[config.mk]
export PLATFORM = asap7
export DESIGN_NAME = aclk_keypad_scanner
export DESIGN_NICKNAME = d
export VERILOG_FILES = /design/src/rtl/aclk_keypad_scanner.sv
export SDC_FILE = /design/constraint.sdc
export NUM_CORES = 1
export LEC_CHECK = 0
export BUFFER_PORTS_ARGS = -buffer_cell BUFx2_ASAP7_75t_R
export CAP_MARGIN = 20
export CORE_ASPECT_RATIO = 0.5
export CORE_MARGIN = 0.75
export CORE_UTILIZATION = 30
export CORNER = BC
export CTS_BUF_LIST = BUFx8_ASAP7_75t_R
export DETAILED_ROUTE_END_ITERATION = 7
export PLACE_DENSITY_LB_ADDON = 0.12
export SYNTH_ARGS = -nofsm -noshare
export SYNTH_HDL_FRONTEND = slang
export SYNTH_SLANG_ARGS = --single-unit
[constraint.sdc]
# times in ps, capacitances in fF
create_clock -name clk -period 230 [get_ports clk]
set_input_delay 34.5 -clock clk [delete_from_list [all_inputs] [get_ports clk]]
set_output_delay 34.5 -clock clk [all_outputs]
set_load 0.5 [all_outputs]
[src/rtl/aclk_keypad_scanner.sv]
`default_nettype none
// ============================================================================
//  Module      : aclk_keypad_scanner
//  Description : 4x4 active-low matrix keypad scanner with debounce, key-code
//                decode, 4-digit BCD key buffer and command-key strobes.
//  Revision    : 1.0  initial release
// ============================================================================
module aclk_keypad_scanner #(
  parameter int SCAN_DIV     = 16,
  parameter int DEBOUNCE_CNT = 4
) (
  input  logic       clk,
  input  logic       reset_n,
  output logic [3:0] row_n,
  input  logic [3:0] col_n,
  output logic       key_valid,
  output logic [3:0] key_code,
  output logic [3:0] key_ms_hr,
  output logic [3:0] key_ls_hr,
  output logic [3:0] key_ms_min,
  output logic [3:0] key_ls_min,
  output logic       alarm_button,
  output logic       time_button
);

  localparam int c_STEP_W = $clog2(SCAN_DIV);
  localparam int c_CNT_W  = $clog2(DEBOUNCE_CNT + 1);

  localparam logic [c_STEP_W-1:0] c_STEP_LAST = c_STEP_W'(SCAN_DIV - 1);
  localparam logic [c_STEP_W-1:0] c_STEP_ONE  = c_STEP_W'(1);
  localparam logic [c_CNT_W-1:0]  c_CNT_ONE   = c_CNT_W'(1);
  localparam logic [c_CNT_W-1:0]  c_DEB_TGT   = c_CNT_W'(DEBOUNCE_CNT);

  localparam logic [1:0] c_ST_SCAN     = 2'd0;
  localparam logic [1:0] c_ST_DEBOUNCE = 2'd1;
  localparam logic [1:0] c_ST_RELEASE  = 2'd2;

  logic [3:0]          r_col_meta, r_col_sync;
  logic [c_STEP_W-1:0] r_step;
  logic [1:0]          r_state, w_state_nxt;
  logic [1:0]          r_row_idx, w_row_idx_nxt;
  logic [1:0]          r_col_idx, w_col_idx_nxt;
  logic [c_CNT_W-1:0]  r_cnt, w_cnt_nxt, w_cnt_inc;
  logic [3:0]          r_row_n;
  logic                w_sample;
  logic [3:0]          w_col_low;
  logic                w_col_one;
  logic [1:0]          w_col_hit;
  logic                w_accept;
  logic [3:0]          w_key_code;
  logic [15:0]         r_buf, w_buf_nxt;
  logic                r_key_valid, r_alarm, r_time;
  logic [3:0]          r_key_code;

  function automatic logic [3:0] f_key_map(input logic [1:0] row, input logic [1:0] col);
    logic [3:0] code;
    case ({row, col})
      4'h0: code = 4'h1;  4'h1: code = 4'h2;  4'h2: code = 4'h3;  4'h3: code = 4'hA;
      4'h4: code = 4'h4;  4'h5: code = 4'h5;  4'h6: code = 4'h6;  4'h7: code = 4'hB;
      4'h8: code = 4'h7;  4'h9: code = 4'h8;  4'hA: code = 4'h9;  4'hB: code = 4'hC;
      4'hC: code = 4'hE;  4'hD: code = 4'h0;  4'hE: code = 4'hF;  default: code = 4'hD;
    endcase
    return code;
  endfunction

  assign w_sample  = (r_step == c_STEP_LAST);
  assign w_col_low = ~r_col_sync;
  assign w_cnt_inc = r_cnt + c_CNT_ONE;

  // A press counts only when exactly one column is pulled low.
  always_comb begin
    w_col_one = 1'b1;
    w_col_hit = 2'd0;
    case (w_col_low)
      4'b0001: w_col_hit = 2'd0;
      4'b0010: w_col_hit = 2'd1;
      4'b0100: w_col_hit = 2'd2;
      4'b1000: w_col_hit = 2'd3;
      default: w_col_one = 1'b0;
    endcase
  end

  always_ff @(posedge clk or negedge reset_n) begin
    if (!reset_n) begin
      r_col_meta <= 4'hF;
      r_col_sync <= 4'hF;
      r_step     <= '0;
      r_state    <= c_ST_SCAN;
      r_row_idx  <= 2'd0;
      r_col_idx  <= 2'd0;
      r_cnt      <= '0;
      r_row_n    <= 4'b1110;
    end else begin
      r_col_meta <= col_n;
      r_col_sync <= r_col_meta;
      r_step     <= w_sample ? '0 : r_step + c_STEP_ONE;
      r_state    <= w_state_nxt;
      r_row_idx  <= w_row_idx_nxt;
      r_col_idx  <= w_col_idx_nxt;
      r_cnt      <= w_cnt_nxt;
      r_row_n    <= ~(4'b0001 << w_row_idx_nxt);
    end
  end

  always_comb begin
    w_state_nxt   = r_state;
    w_row_idx_nxt = r_row_idx;
    w_col_idx_nxt = r_col_idx;
    w_cnt_nxt     = r_cnt;
    if (w_sample) begin
      case (r_state)
        c_ST_SCAN: begin
          if (w_col_one) begin
            w_col_idx_nxt = w_col_hit;
            if (w_accept) begin
              w_state_nxt = c_ST_RELEASE;
              w_cnt_nxt   = '0;
            end else begin
              w_state_nxt = c_ST_DEBOUNCE;
              w_cnt_nxt   = c_CNT_ONE;
            end
          end else begin
            w_row_idx_nxt = r_row_idx + 2'd1;
          end
        end
        c_ST_DEBOUNCE: begin
          if (w_col_one && (w_col_hit == r_col_idx)) begin
            if (w_accept) begin
              w_state_nxt = c_ST_RELEASE;
              w_cnt_nxt   = '0;
            end else begin
              w_cnt_nxt = w_cnt_inc;
            end
          end else begin
            w_state_nxt   = c_ST_SCAN;
            w_row_idx_nxt = r_row_idx + 2'd1;
            w_cnt_nxt     = '0;
          end
        end
        c_ST_RELEASE: begin
          if (r_col_sync == 4'hF) begin
            if (w_cnt_inc == c_DEB_TGT) begin
              w_state_nxt   = c_ST_SCAN;
              w_row_idx_nxt = r_row_idx + 2'd1;
              w_cnt_nxt     = '0;
            end else begin
              w_cnt_nxt = w_cnt_inc;
            end
          end else begin
            w_cnt_nxt = '0;
          end
        end
        default: begin
          w_state_nxt = c_ST_SCAN;
          w_cnt_nxt   = '0;
        end
      endcase
    end
  end

  // With a debounce target of one the entering sample is already the accept.
  always_comb begin
    w_accept   = 1'b0;
    w_key_code = f_key_map(r_row_idx, w_col_hit);
    w_buf_nxt  = r_buf;
    if (w_sample && w_col_one) begin
      if (r_state == c_ST_SCAN)
        w_accept = (c_DEB_TGT == c_CNT_ONE);
      else if (r_state == c_ST_DEBOUNCE)
        w_accept = (w_col_hit == r_col_idx) && (w_cnt_inc == c_DEB_TGT);
    end
    if (w_accept) begin
      if (w_key_code <= 4'd9)
        w_buf_nxt = {r_buf[11:0], w_key_code};
      else if (w_key_code == 4'hC)
        w_buf_nxt = '0;
    end
  end

  always_ff @(posedge clk or negedge reset_n) begin
    if (!reset_n) begin
      r_key_valid <= 1'b0;
      r_alarm     <= 1'b0;
      r_time      <= 1'b0;
      r_key_code  <= 4'hF;
      r_buf       <= '0;
    end else begin
      r_key_valid <= w_accept;
      r_alarm     <= w_accept && (w_key_code == 4'hA);
      r_time      <= w_accept && (w_key_code == 4'hB);
      if (w_accept)
        r_key_code <= w_key_code;
      r_buf <= w_buf_nxt;
    end
  end

  assign row_n        = r_row_n;
  assign key_valid    = r_key_valid;
  assign key_code     = r_key_code;
  assign key_ms_hr    = r_buf[15:12];
  assign key_ls_hr    = r_buf[11:8];
  assign key_ms_min   = r_buf[7:4];
  assign key_ls_min   = r_buf[3:0];
  assign alarm_button = r_alarm;
  assign time_button  = r_time;

endmodule
`default_nettype wire

After elaboration in Yosys (flattened, before gate mapping)

Memories as Yosys holds them, arrays and structs flattened.
Index checks and enable logic that the tools add are counted.
Widths: inputs -> output; s select.

Add/sub/neg operators: 3
Order comparisons: 1
Equal/unequal tests: 17
Shifts and indexed selects: 1
Multiplexer cells: 28
Bitwise logic cells: 2
Reductions and logical operators: 12

Operators with widths:

| operator            | count |
|---|---|
| $mux 16             | 2 |
| $eq 4x4->1 const B  | 6 |
| $mux 2              | 11 |
| $pmux 2 s3          | 3 |
| $mux 3              | 5 |
| $pmux 3 s3          | 1 |
| $not 4->4           | 2 |
| $ne 2x2->1 const B  | 3 |
| $logic_and 1x1->1   | 5 |
| $mux 1              | 5 |
| $reduce_and 5->1    | 1 |
| $add 4x1->4 const B | 1 |
| $eq 4x1->1 const B  | 1 |
| $eq 4x2->1 const B  | 1 |
| $eq 4x3->1 const B  | 1 |
| $le 4x4->1 const B  | 1 |
| $mux 4              | 1 |
| $reduce_and 2->1    | 2 |
| $reduce_or 4->1     | 1 |
| $shl 1x2->4 const A | 1 |
| $add 3x1->3 const B | 1 |
| $eq 3x3->1 const B  | 1 |
| $ne 3x3->1 const B  | 1 |
| $reduce_and 3->1    | 1 |
| other kinds (6)     | 6 |

Bits in registers: 48
ROM bits: 64
Input bits: 6
Output and inout bits: 27
Logic and storage cells: 78
Memories kept: 1

Memory list:

| name             | words | width | rd ports | clocked after Yosys merged registers in | write ports | RTL line | text |
|---|---|---|---|---|---|---|---|
| (name not given) | 16    | 4     | 1        | 0                                       | 0           | 57       | `case ({row, col})` |

Logic depth before layout (Yosys ltp)

Gate-level depths: netlist of the first run.

Depth in word-level cells: 11
Depth in mapped cells: 10
Gate-level depth less buffers: 9

Worst setup path after synthesis of the first run

No wires, ideal clock.

Path kind: register -> register
From: reg r_col_sync[0]
To: reg r_row_n[1], in the netlist row_n[1]
Library setup time: 14.8 ps
Arrival time: 238.0 ps
Required time: 215.2 ps
Setup slack: -22.8 ps
Cell stages (with the launch flop): 10
Path buffers: 2
Period minus slack after synthesis: 252.8 ps
Cell sequence: DFFASRHQNx1 -> BUFx2 -> OR4x1 -> OR4x1 -> NAND2x1 -> OR2x2 -> BUFx2 -> NOR2x1 -> NAND3x1 -> OA211x2

Word-level cells in the longest chain between the ends: 10
Elaborated cells on any way between the ends: 18
Those cells by class: 6 x eq/ne; 1 x shift; 7 x mux; 2 x bitwise; 2 x reduce/logical

RTL lines:

| what                                                 | RTL line | text |
|---|---|---|
| start, declared                                      | 38       | `logic [3:0] r_col_meta, r_col_sync;` |
| start signal, assigned                               | 95       | `r_col_sync <= r_col_meta;` |
| $not 4->4                                            | 67       | `assign w_col_low = ~r_col_sync;` |
| $eq 4x4->1, or another cell as far along             | 74       | `case (w_col_low)` |
| $pmux 2 s3 / $reduce_or 4->1 (equally long branches) | --       |  |
| $eq 2x2->1 / $mux 1 (equally long branches)          | 127, 74  |  |
| $logic_and 1x1->1                                    | 127      | `if (w_col_one && (w_col_hit == r_col_idx)) begin` |
| $mux 2                                               | 127      |  |
| $pmux 2 s3 (*)                                       | 111      | `case (r_state)` |
| $mux 2 (*)                                           | 110      | `if (w_sample) begin` |
| $shl 1x2->4 (*)                                      | 101      | `r_row_n <= ~(4'b0001 << w_row_idx_nxt);` |
| $not 4->4 (*)                                        | 101      |  |
| end signal, assigned                                 | 101      |  |
| end, declared                                        | 44       | `logic [3:0] r_row_n;` |

Every way passes the cells marked *; elsewhere a longest branch is shown, timed or not.
A chain may end at the register's enable or synchronous reset.

Worst setup path after layout of the first run

From: reg r_col_sync[3]
To: reg r_buf[15]

Word-level cells in the longest chain between the ends: 9
Elaborated cells on any way between the ends: 20
Those cells by class: 1 x order compare; 6 x eq/ne; 6 x mux; 1 x bitwise; 5 x reduce/logical; 1 x memory

RTL lines:

| what                                     | RTL line | text |
|---|---|---|
| $not 4->4 (*)                            | 67       |  |
| $eq 4x4->1, or another cell as far along | 74       |  |
| $pmux 2 s3                               | 74       |  |
| $eq 2x2->1                               | 170      | `w_accept = (w_col_hit == r_col_idx) && (w_cnt_inc == c_DEB_TGT);` |
| $logic_and 1x1->1                        | 170      |  |
| $mux 1                                   | 169      | `else if (r_state == c_ST_DEBOUNCE)` |
| $mux 1                                   | 167      | `if (r_state == c_ST_SCAN)` |
| $mux 1 (*)                               | 166      | `if (w_sample && w_col_one) begin` |
| net w_accept                             | 49       | `logic w_accept;` |
| $reduce_and 2->1 (no line) (*)           | --       |  |
| end signal, assigned                     | 193      | `r_buf <= w_buf_nxt;` |
| end, declared                            | 51       | `logic [15:0] r_buf, w_buf_nxt;` |

The timed path passes the listed nets; every way through them passes the cells marked *.

==> results.json, run 1 <==
{
  "numPlacedInstances": 422,
  "crit_arrival_ps": 263,
  "hold_viol_final": 0,
  "synth_compound_area_share_pct": 21.08,
  "end_kind": "flop",
  "drtPass1Iterations": 4,
  "finalSetupViolations": 13,
  "routabilityCongestion": 0.5367,
  "core_um2": 123.9,
  "rows": 29,
  "crit_fanout": 7,
  "fmax_mhz": 4309,
  "tns_ps": -16.24,
  "hpwlAfterDp_um": 543,
  "grt_pass1_wl_mm": 1.202,
  "synth_comb_area_leader": "compound AO/OA/AOI/OAI gates",
  "run_status": "finished, violations left",
  "grt_overflow_total": 0,
  "synth_seq_cells": 48,
  "hold_class": "primary input to async pin",
  "dieArea_um2": 163.3,
  "leakagePower_nw": 25.13,
  "num_vias": 2693,
  "ys_async_sr_fraction_pct": 100.0,
  "busiest_layer": "M2",
  "synthTopCellsByArea": "DFFASRHQNx1 48%, OAI22x1 5.4%, INVx1 5.3%",
  "via_per_inst": 6.148,
  "die_w_um": 17.34,
  "whs_ps": 4.555,
  "maxCapViolCount": 0,
  "synthesis.area_um2": 37.63,
  "netlist.top_cell.by_area": "DFFASRHQNx1",
  "fill_cells": 632,
  "m3_usage_pct": 10.63,
  "avgSynthCellArea_um2": 0.1459,
  "drc": 0,
  "clk_pin_slew_ps": 15,
  "cts.sinks": 48,
  "yosysMostFrequentCell": "DFFASRHQNx1",
  "first_iter_violations": 73,
  "yosysUniqueCellTypes": 37,
  "netlist.area_leader.share_pct": 48.35,
  "track_usage_pct": 5.721,
  "grt_use_m4_pct": 2.068,
  "irDropWorstVdd_v": 0.003377,
  "antenna_cells": 0,
  "worstSetupPathType": "flop to flop",
  "synthTopCellsByCount": "48 x DFFASRHQNx1, 46 x INVx1, 22 x AO21x1",
  "tritoncts": "built",
  "tightest_slew_ps": 75.89,
  "rrSetupSlack_ps": -2,
  "grt_pass1_vias": 2535,
  "synth_ff_type": "DFFASRHQNx1",
  "final_area_um2": 48.30,
  "instances_no_fill": 438,
  "cts_root_buffer": "BUFx8",
  "failed_checks": "negative setup slack",
  "rsz0062_at_grt": "true",
  "initial_core_util_pct": 30.38,
  "drv_slew": 0,
  "grt_max_degree": 21,
  "fin_crit_ps": 232.1,
  "timing.final.ws_setup_ps": -2.063,
  "synthSimpleGateAreaFrac_pct": 18.44,
  "ios": 33,
  "cts_buffers": 5,
  "start_kind": "flop",
  "worstSkewPairLatency_ps": 38,
  "nets": 385,
  "drive_gt1_share_pct": 34.47,
  "grt_util_m2_pct": 13.97,
  "dpl_cell_area_um2": 46.35,
  "slew_headroom_pct": 76.28,
  "finalCritPeriodShare_pct": 100.9,
  "wl_per_cell_um": 1.639,
  "clock_path_buffers": 2,
  "yosysWarnings": 1,
  "required_ps": 261,
  "yosys.area_share.adder_pct": 0,
  "power.total_w": 0.0007450,
  "die_h_um": 9.419,
  "cts_htree_levels": 2,
  "drtAntennaViolNets": 0,
  "skew_ps": 2.510,
  "drt-total-wl_um": 718,
  "port_buffers": 32,
  "syn_inst": 258,
  "powerDensity_mw_per_mm2": 15420,
  "synth_seq_area_share_pct": 48.35,
  "areaGrowthSynthToFinish_pct": 28.36,
  "synthXorXnorAreaFrac_pct": 2.983
}
==> kinds of logic after synthesis <==
family | after synthesis
AO/OA/AOI/OAI | 69
XOR/XNOR | 7
buffers and inverters | 61
flip-flops | 48
other | 1
AND/OR/NAND/NOR | 72
==> worst max-delay path: stages, from the launching register on <==
cell and delay (ps):
DFFASRHQNx1 43, BUFx6f 18, NOR2x2 8, AND5x1 30, AO21x2 18, NOR2x2 9, OR3x2 31, INVx6 9
AO31x2 25, BUFx6f 19, OAI22x1 9
==> state kept, by name, summed over array words and instances (netlist names) <==
name	count
time_button	1
r_col_meta	4
alarm_button	1
r_row_idx	2
r_state	2
row_n	4
key_code	4
r_col_sync	4
r_buf	16
key_valid	1
r_col_idx	2
r_cnt	3
r_step	4
==> through the flow <==
step                      util [%]  setup WS (ps)
after global routing         38.99         -7.093
after floorplan                  -         -10.57
after detailed placement     37.41          1.421
final                        38.99         -2.063
after global placement       37.41          2.368
after CTS                    38.64         0.3185
==> power by group <==
group | leakage, nW | total, W | internal (W) | switching (W)
combinational | 18.9 | 0.000253 | 0.000121 | 0.000132
clock | 1.04 | 0.000235 | 0.000124 | 0.000111
sequential | 5.15 | 0.000257 | 0.000239 | 0.0000182
==> metal layers <==
metal | wire length [um] | up-vias
M1 | - | 1058
M2 | 316 | 1506
M3 | 343 | 111
M4 | 46 | 18
M5 | 11 | 0
M6 | 0 | 0
M7 | 0 | -
==> path summary, 6_finish.rpt <==
path	from	to	cells past startpoint
worst max-delay path	r_col_sync[3]$_DFF_PN1_	r_buf[15]$_DFFE_PN0P_	10
worst min-delay path	reset_n	r_buf[15]$_DFFE_PN0P_	1
worst max register to register	r_col_sync[3]$_DFF_PN1_	r_buf[15]$_DFFE_PN0P_	10
worst min register to register	r_col_meta[0]$_DFF_PN1_	r_col_sync[0]$_DFF_PN1_	1
max in group asynchronous	reset_n	row_n[1]$_DFF_PN1_	2
min in group clk	col_n[0]	r_col_meta[0]$_DFF_PN1_	2
==> cells in the final DEF (no fill, tap or decap), types with 3 or more instances in the layout <==
cell / Yosys / routed
OR4x1: 9 / 9
INVx1: 46 / 44
BUFx2: 9 / 36
OR3x1: 9 / 9
NAND2x1: 16 / 16
AND4x1: 4 / 4
BUFx8: 0 / 6
DFFASRHQNx1: 48 / 48
TIEHIx1: 1 / 48
OA211x2: 3 / 3
AO21x1: 22 / 21
BUFx3: 1 / 36
BUFx6f: 1 / 7
OA21x2: 9 / 9
NOR2x1: 11 / 11
AOI21x1: 3 / 3
AND3x1: 7 / 7
OAI21x1: 6 / 6
XOR2x2: 5 / 5
AND2x2: 4 / 4
OA22x2: 3 / 3
OAI22x1: 14 / 14
INVx2: 2 / 4
AO21x2: 4 / 5
==> final cells by class <==
| class | count | area (um2) | area share, % |
|---|---|---|---|
| Tie cell | 48 | 2.100 | 4.347 |
| Multi-Input combinational cell | 148 | 16.02 | 33.17 |
| Timing Repair Buffer | 79 | 6.794 | 14.07 |
| Clock buffer | 6 | 1.050 | 2.173 |
| Tap cell | 58 | 1.691 | 3.501 |
| Inverter | 49 | 2.274 | 4.709 |
| Clock inverter | 2 | 0.1750 | 0.3622 |
| Sequential cell | 48 | 18.20 | 37.67 |
==> timing repair <==
action | 4_1_cts | 5_1_grt
hold buffers | 4 | 0
endpoints found under the hold margin | 4 | 0
setup buffers | 0 | 4
gates resized for setup | 0 | 2
pin swaps | 1 | 14
setup endpoints to repair | 6 | 20
(Power assumes the default switching activity.)
==> inputs of run 2 (changes only) <==
CORE_ASPECT_RATIO = 0.9   (was 0.5)
==> run 2 against run 1 <==
Maximum frequency grew 1.1%. Highest routed layer unchanged. Critical path depth shrank 1. The run now ends clean. Cell area grew 3.4%. Wire length shrank 0.56%. Clock-buffer cell count shrank 1. Sequential power is essentially flat. Register-to-register slack gained 3 ps. Flip-flop and latch count is the same.
==> results.json, run 2 (same netlist as run 1, synthesis figures left out) <==
{
  "run_status": "completed",
  "dpl_cell_area_um2": 47.11,
  "power.total_w": 0.0007415,
  "powerDensity_mw_per_mm2": 14850,
  "grt_max_degree": 26,
  "crit_fanout": 6,
  "cts_root_buffer": "BUFx8",
  "final_cell_mix": "48 x DFFASRHQNx1, 48 x TIEHIx1, 44 x INVx1, 43 x BUFx3, 36 x BUFx2",
  "hpwlAfterDp_um": 525.5,
  "final_util_pct": 40.28,
  "m3_usage_pct": 11.37,
  "first_iter_violations": 66,
  "crit_arrival_ps": 260,
  "wl_per_cell_um": 1.529,
  "drive_gt1_share_pct": 36.25,
  "crit_chain": "BUFx6f -> AND5x2 -> AO21x2 -> NOR2x2 -> OR3x2 -> INVx6 -> AO31x2 -> BUFx6f -> OAI22x1",
  "drt-total-wl_um": 714,
  "timing.final.ws_setup_ps": 0.4840,
  "multi_input_area_um2": 16.20,
  "dp_slack_ps": -0.3128,
  "final_area_um2": 49.94,
  "maxCapViolCount": 0,
  "num_vias": 2727,
  "cts_htree_levels": 2,
  "rows": 39,
  "end_kind": "flop",
  "fill_cells": 612,
  "wl_m3_um": 345,
  "core_um2": 124.0,
  "irDropWorstVdd_v": 0.004193,
  "drtPass1Iterations": 2,
  "grt_pass1_vias": 2604,
  "m4_length_um": 44,
  "worstSkewPairLatency_ps": 38,
  "routabilityCongestion": 0.5933,
  "start_kind": "flop",
  "critPathMostFrequentCell": "BUFx6f",
  "required_ps": 261,
  "tightest_slew_ps": 100.3,
  "cp_num_cells": 9,
  "cts.sinks": 48,
  "die_w_um": 13.31,
  "drt-m2-wl_um": 308,
  "holdPathStages": 2,
  "finalCritPeriodShare_pct": 99.79,
  "dieArea_um2": 161.3,
  "areaGrowthSynthToFinish_pct": 32.70,
  "largest_reg_flops": 16,
  "drtAntennaViolNets": 0,
  "leakagePower_nw": 26.11,
  "nets": 394,
  "skew_ps": 2.481,
  "drv_slew": 0,
  "hold_class": "primary input to flop",
  "cpPeakStageDelay_ps": 51,
  "grt_util_m2_pct": 12.98,
  "grt_use_m4_pct": 2.267,
  "grt_overflow_total": 0,
  "tritoncts": "built",
  "rsz0062_at_grt": "true",
  "ios": 33,
  "cts_buffers": 5,
  "fmax_mhz": 4357,
  "fin_crit_ps": 229.5,
  "via_per_inst": 5.839,
  "port_buffers": 32,
  "clock_path_buffers": 2,
  "antenna_cells": 0,
  "hold_viol_final": 0,
  "worstSetupPathType": "flop to flop",
  "crit_path_top_delay_cell": "DFFASRHQNx1",
  "slew_headroom_pct": 68.64,
  "drc": 0,
  "seq_area_um2": 18.20,
  "whs_ps": 5.494,
  "clk_pin_slew_ps": 15,
  "track_usage_pct": 5.711,
  "initial_core_util_pct": 30.36,
  "finalSetupViolations": 0,
  "rr_worst_depth": 9,
  "grt_pass1_wl_mm": 1.197,
  "critical_path_buf_inv_count": 3,
  "die_h_um": 12.13,
  "top_register": "r_buf",
  "busiest_layer": "M2",
  "cp_top_family": "simple AND/OR/NAND/NOR gates"
}
-- run 2: changes by cell type in the layout (fill, tap and decap cells not counted) --
| cell | previous run | this run |
|---|---|---|
| AND5x1 | 2 | 1 |
| AND5x2 | 0 | 1 |
| BUFx12f | 0 | 1 |
| BUFx3 | 36 | 43 |
| BUFx4f | 0 | 2 |
| BUFx6f | 7 | 6 |
| BUFx8 | 6 | 5 |
| INVx3 | 0 | 1 |
| INVx4 | 2 | 1 |
| INVx5 | 0 | 1 |
-- run 2: worst reg2reg max path, stage delays in order (launching register included) --
cell	delay, ps
DFFASRHQNx1	51
BUFx6f	19
AND5x2	30
AO21x2	18
NOR2x2	9
OR3x2	30
INVx6	10
AO31x2	25
BUFx6f	20
OAI22x1	10
-- run 2: final cells by class --
type | instances | area share [%]
Clock buffer | 5 | 1.752
Clock inverter | 3 | 0.5255
Inverter | 49 | 4.555
Multi-Input combinational cell | 148 | 32.44
Sequential cell | 48 | 36.44
Tap cell | 78 | 4.555
Tie cell | 48 | 4.204
Timing Repair Buffer | 88 | 15.53
-- run 2: through the flow --
step                TNS (ps)  instances
finish                     0        467
global placement           0        444
detailed placement   -0.3128        444
floorplan             -152.8        305
CTS                        0        463
global route          -62.90        467
-- run 2: per-layer routing --
layer  part of all wire (%)  vias up
M2                       43     1537
M1                        -     1076
M5                      2.1        0
M3                       48       93
M6                        0        0
M7                        0        -
M4                      6.2       21
-- run 2: power breakdown --
part           leakage (nW)  switching [W]  internal (W)
clock                 0.957       0.000118      0.000107
sequential             5.15      0.0000184      0.000239
combinational          20.0       0.000132      0.000127
-- run 2: final timing paths --
path                                           end                     from  slack, ps
setup / recovery              r_buf[8]$_DFFE_PN0P_  r_col_sync[2]$_DFF_PN1_        0.5
hold / removal             r_col_meta[2]$_DFF_PN1_                 col_n[2]          5
setup reg to reg              r_buf[8]$_DFFE_PN0P_  r_col_sync[2]$_DFF_PN1_        0.5
hold reg to reg            r_col_sync[2]$_DFF_PN1_  r_col_meta[2]$_DFF_PN1_         30
max in group asynchronous     r_buf[7]$_DFFE_PN0P_                  reset_n        151
min in group asynchronous   r_row_idx[0]$_DFF_PN0_                  reset_n         12
-- run 2: repair_timing --
item,4_1_cts,5_1_grt
pin swaps,5,18
endpoints found under the hold margin,4,0
endpoints found under the setup margin,13,24
setup buffers,7,4
resized for setup,0,6
hold buffers,4,0
==> inputs of run 3 (changes only) <==
ABC_AREA = 1   (was not set)
==> run 3 against run 2 <==
The run now ends with negative setup slack unresolved. Non-clock buffer count shrank 2. Sequential power fell by 4%. First-iteration DRC count shrank 42%. Critical path depth increased by 2. Combinational power is 17% higher. Final cell count is 7.5% higher. Maximum frequency decreased by 2.3%. Sequential share of layout area is 2.3 points lower. Die area up 6.8%. Critical endpoint is now r_buf[2]$_DFFE_PN0P_. Largest cell class is now multi-input combinational cells.
==> results.json, run 3 <==
{
  "power.total_w": 0.0007503,
  "failed_checks": "negative setup slack",
  "synth_seq_area_share_pct": 44.89,
  "avgSynthCellArea_um2": 0.1407,
  "largest_reg_flops": 16,
  "first_iter_violations": 38,
  "p_seq_share_pct": 32.9,
  "rows": 40,
  "clock_path_buffers": 2,
  "worstSkewPairLatency_ps": 38,
  "finalSetupViolations": 17,
  "end_kind": "flop",
  "cts_root_buffer": "BUFx8",
  "initial_core_util_pct": 30.75,
  "run_status": "finished, violations left",
  "critical_path_buf_inv_count": 3,
  "clk_pin_slew_ps": 13,
  "power_frac_comb_pct": 40.2,
  "crit_fanout": 6,
  "ios": 33,
  "final_util_pct": 40.49,
  "tightest_slew_ps": 112.0,
  "yosysWarnings": 1,
  "tns_ps": -50.43,
  "grt_max_degree": 29,
  "crit_chain": "NOR2x1 -> NAND2x2 -> BUFx3 -> NAND2x2 -> BUFx3 -> NAND3x1 -> AOI21x1 -> AOI21x1 -> AOI21x1 -> BUFx3 -> OAI21x1",
  "fmax_mhz": 4255,
  "yosysMostFrequentCell": "INVx1",
  "internal_power_w": 0.0004608,
  "ys_async_sr_fraction_pct": 100.0,
  "cp_num_cells": 11,
  "cts.sinks": 48,
  "whs_ps": 7.060,
  "die_h_um": 12.53,
  "finalCritPeriodShare_pct": 102.2,
  "yosysUniqueCellTypes": 28,
  "synth_ff_type": "DFFASRHQNx1",
  "antenna_cells": 0,
  "crit_arrival_ps": 258,
  "crit_path_top_delay_cell": "DFFASRHQNx1",
  "cts_htree_levels": 2,
  "swShare_pct": 38.57,
  "hold_viol_final": 0,
  "top_register": "r_buf",
  "hold_class": "primary input to flop",
  "rr_worst_depth": 11,
  "cp_top_family": "simple AND/OR/NAND/NOR gates",
  "nets": 429,
  "worstSetupPathType": "flop to flop",
  "routabilityCongestion": 0.5206,
  "powerDensity_mw_per_mm2": 14060,
  "core_um2": 131.8,
  "switchingPower_w": 0.0002894,
  "grt_overflow_total": 0,
  "holdPathStages": 2,
  "die_w_um": 13.75,
  "port_buffers": 32,
  "skew_ps": 2.296,
  "synthesis.area_um2": 40.53,
  "fin_crit_ps": 235.0,
  "synth_seq_cells": 48,
  "tritoncts": "built",
  "numPlacedInstances": 482,
  "drc": 0,
  "wl_per_cell_um": 1.400,
  "num_vias": 2691,
  "drt-total-wl_um": 703,
  "netlist.top_cell.by_area": "DFFASRHQNx1",
  "syn_inst": 288,
  "required_ps": 253,
  "areaGrowthSynthToFinish_pct": 31.66,
  "timing.final.ws_setup_ps": -5.017,
  "drive_gt1_share_pct": 33.18,
  "rsz0062_at_grt": "true",
  "grt_pass1_vias": 2510,
  "drv_slew": 0,
  "irDropWorstVdd_v": 0.003445,
  "leakagePower_nw": 28.57,
  "drtPass1Iterations": 3,
  "via_per_inst": 5.361,
  "clock_power_share_pct": 26.9,
  "synthTopCellsByArea": "DFFASRHQNx1 45%, OAI21x1 9.2%, NAND3x1 7.1%",
  "start_kind": "flop",
  "slew_headroom_pct": 65.01,
  "track_usage_pct": 5.429,
  "maxCapViolCount": 0,
  "synthTopCellsByCount": "61 x INVx1, 48 x DFFASRHQNx1, 32 x NAND2x1, 32 x OAI21x1, 25 x NOR2x1",
  "dieArea_um2": 172.3,
  "instances_no_fill": 502,
  "rrSetupSlack_ps": -5,
  "grt_pass1_wl_mm": 1.180,
  "final_common_cell": "INVx1",
  "netlist.area_leader.share_pct": 44.89,
  "final_cell_mix": "55 x INVx1, 48 x DFFASRHQNx1, 48 x TIEHIx1, 45 x BUFx3, 36 x BUFx2",
  "hpwlAfterDp_um": 558.3,
  "drtAntennaViolNets": 0,
  "cts_buffers": 5,
  "cpPeakStageDelay_ps": 56
}
## run 3: cell types whose count changed after synthesis, sizes merged, moves of 8 or more
cell / change
AO21: -15
AOI21: +9
INV: +17
NAND2: +19
NAND3: +16
NOR2: +16
OAI21: +26
OAI22: -14
OR3: -10
OR4: -8
## run 3: metrics by stage
stage | area [um2] | setup slack (ps)
final | 53.36 | -5.017
after global routing | 53.36 | -10.50
after CTS | 52.14 | -4.069
after detailed placement | 50.29 | -4.631
after global placement | 50.29 | -1.886
after floorplan | 42.59 | -16.25
## run 3: final cells by class
| cell class | count | area [um2] |
|---|---|---|
| clock buffer | 5 | 0.8748 |
| clock inverter | 1 | 0.07290 |
| fill | 669 | 78.44 |
| inverter | 66 | 3.091 |
| multi-input combinational | 168 | 19.41 |
| sequential | 48 | 18.20 |
| tap | 80 | 2.333 |
| tie | 48 | 2.100 |
| timing repair buffer | 86 | 7.290 |
## run 3: final timing paths
path	startpoint	to
worst max-delay path	r_col_sync[2]$_DFF_PN1_	r_buf[2]$_DFFE_PN0P_
worst min-delay path	col_n[2]	r_col_meta[2]$_DFF_PN1_
worst max register to register	r_col_sync[2]$_DFF_PN1_	r_buf[2]$_DFFE_PN0P_
worst min register to register	r_col_meta[3]$_DFF_PN1_	r_col_sync[3]$_DFF_PN1_
max in group asynchronous	reset_n	r_buf[2]$_DFFE_PN0P_
min in group asynchronous	reset_n	r_buf[12]$_DFFE_PN0P_
## run 3: power by group through the flow
stage                     logic (W)  clock network [W]  registers, W
after floorplan            0.000206                  0      0.000249
after global placement     0.000284                  0      0.000252
after detailed placement   0.000284                  0      0.000252
after CTS                  0.000295           0.000208      0.000247
after global routing       0.000318           0.000217      0.000248
final                      0.000302           0.000201      0.000247
## run 3: kinds of logic (layout without fill, tap and decap cells)
logic type      count (synthesis)  in the layout  synth area share (%)
simple gates                  102            102                 27.16
buf+inv                        71            158                 8.777
compound gates                 60             60                 16.69
flops                          48             48                 44.89
xor+xnor                        6              6                 2.374
other cells                     1             48                0.1079
## run 3: per-layer routing
layer / part of all wire, % / global-route usage (%) / routed length [um] / vias to the layer above
M1: - / - / - / 1098
M2: 46 / 13.20 / 321 / 1503
M3: 45 / 9.841 / 316 / 65
M4: 5.3 / 1.848 / 37 / 25
M5: 3.8 / 1.827 / 27 / 0
M6: 0 / 0 / 0 / 0
M7: 0 / 0 / 0 / -
## run 3: timing repair
action	4_1_cts	5_1_grt
endpoints found under the hold margin	4	0
hold buffers	4	0
endpoints found under the setup margin	22	30
gates resized for setup	8	13
setup buffers	3	6
gates cloned	0	1
pin swaps	3	13
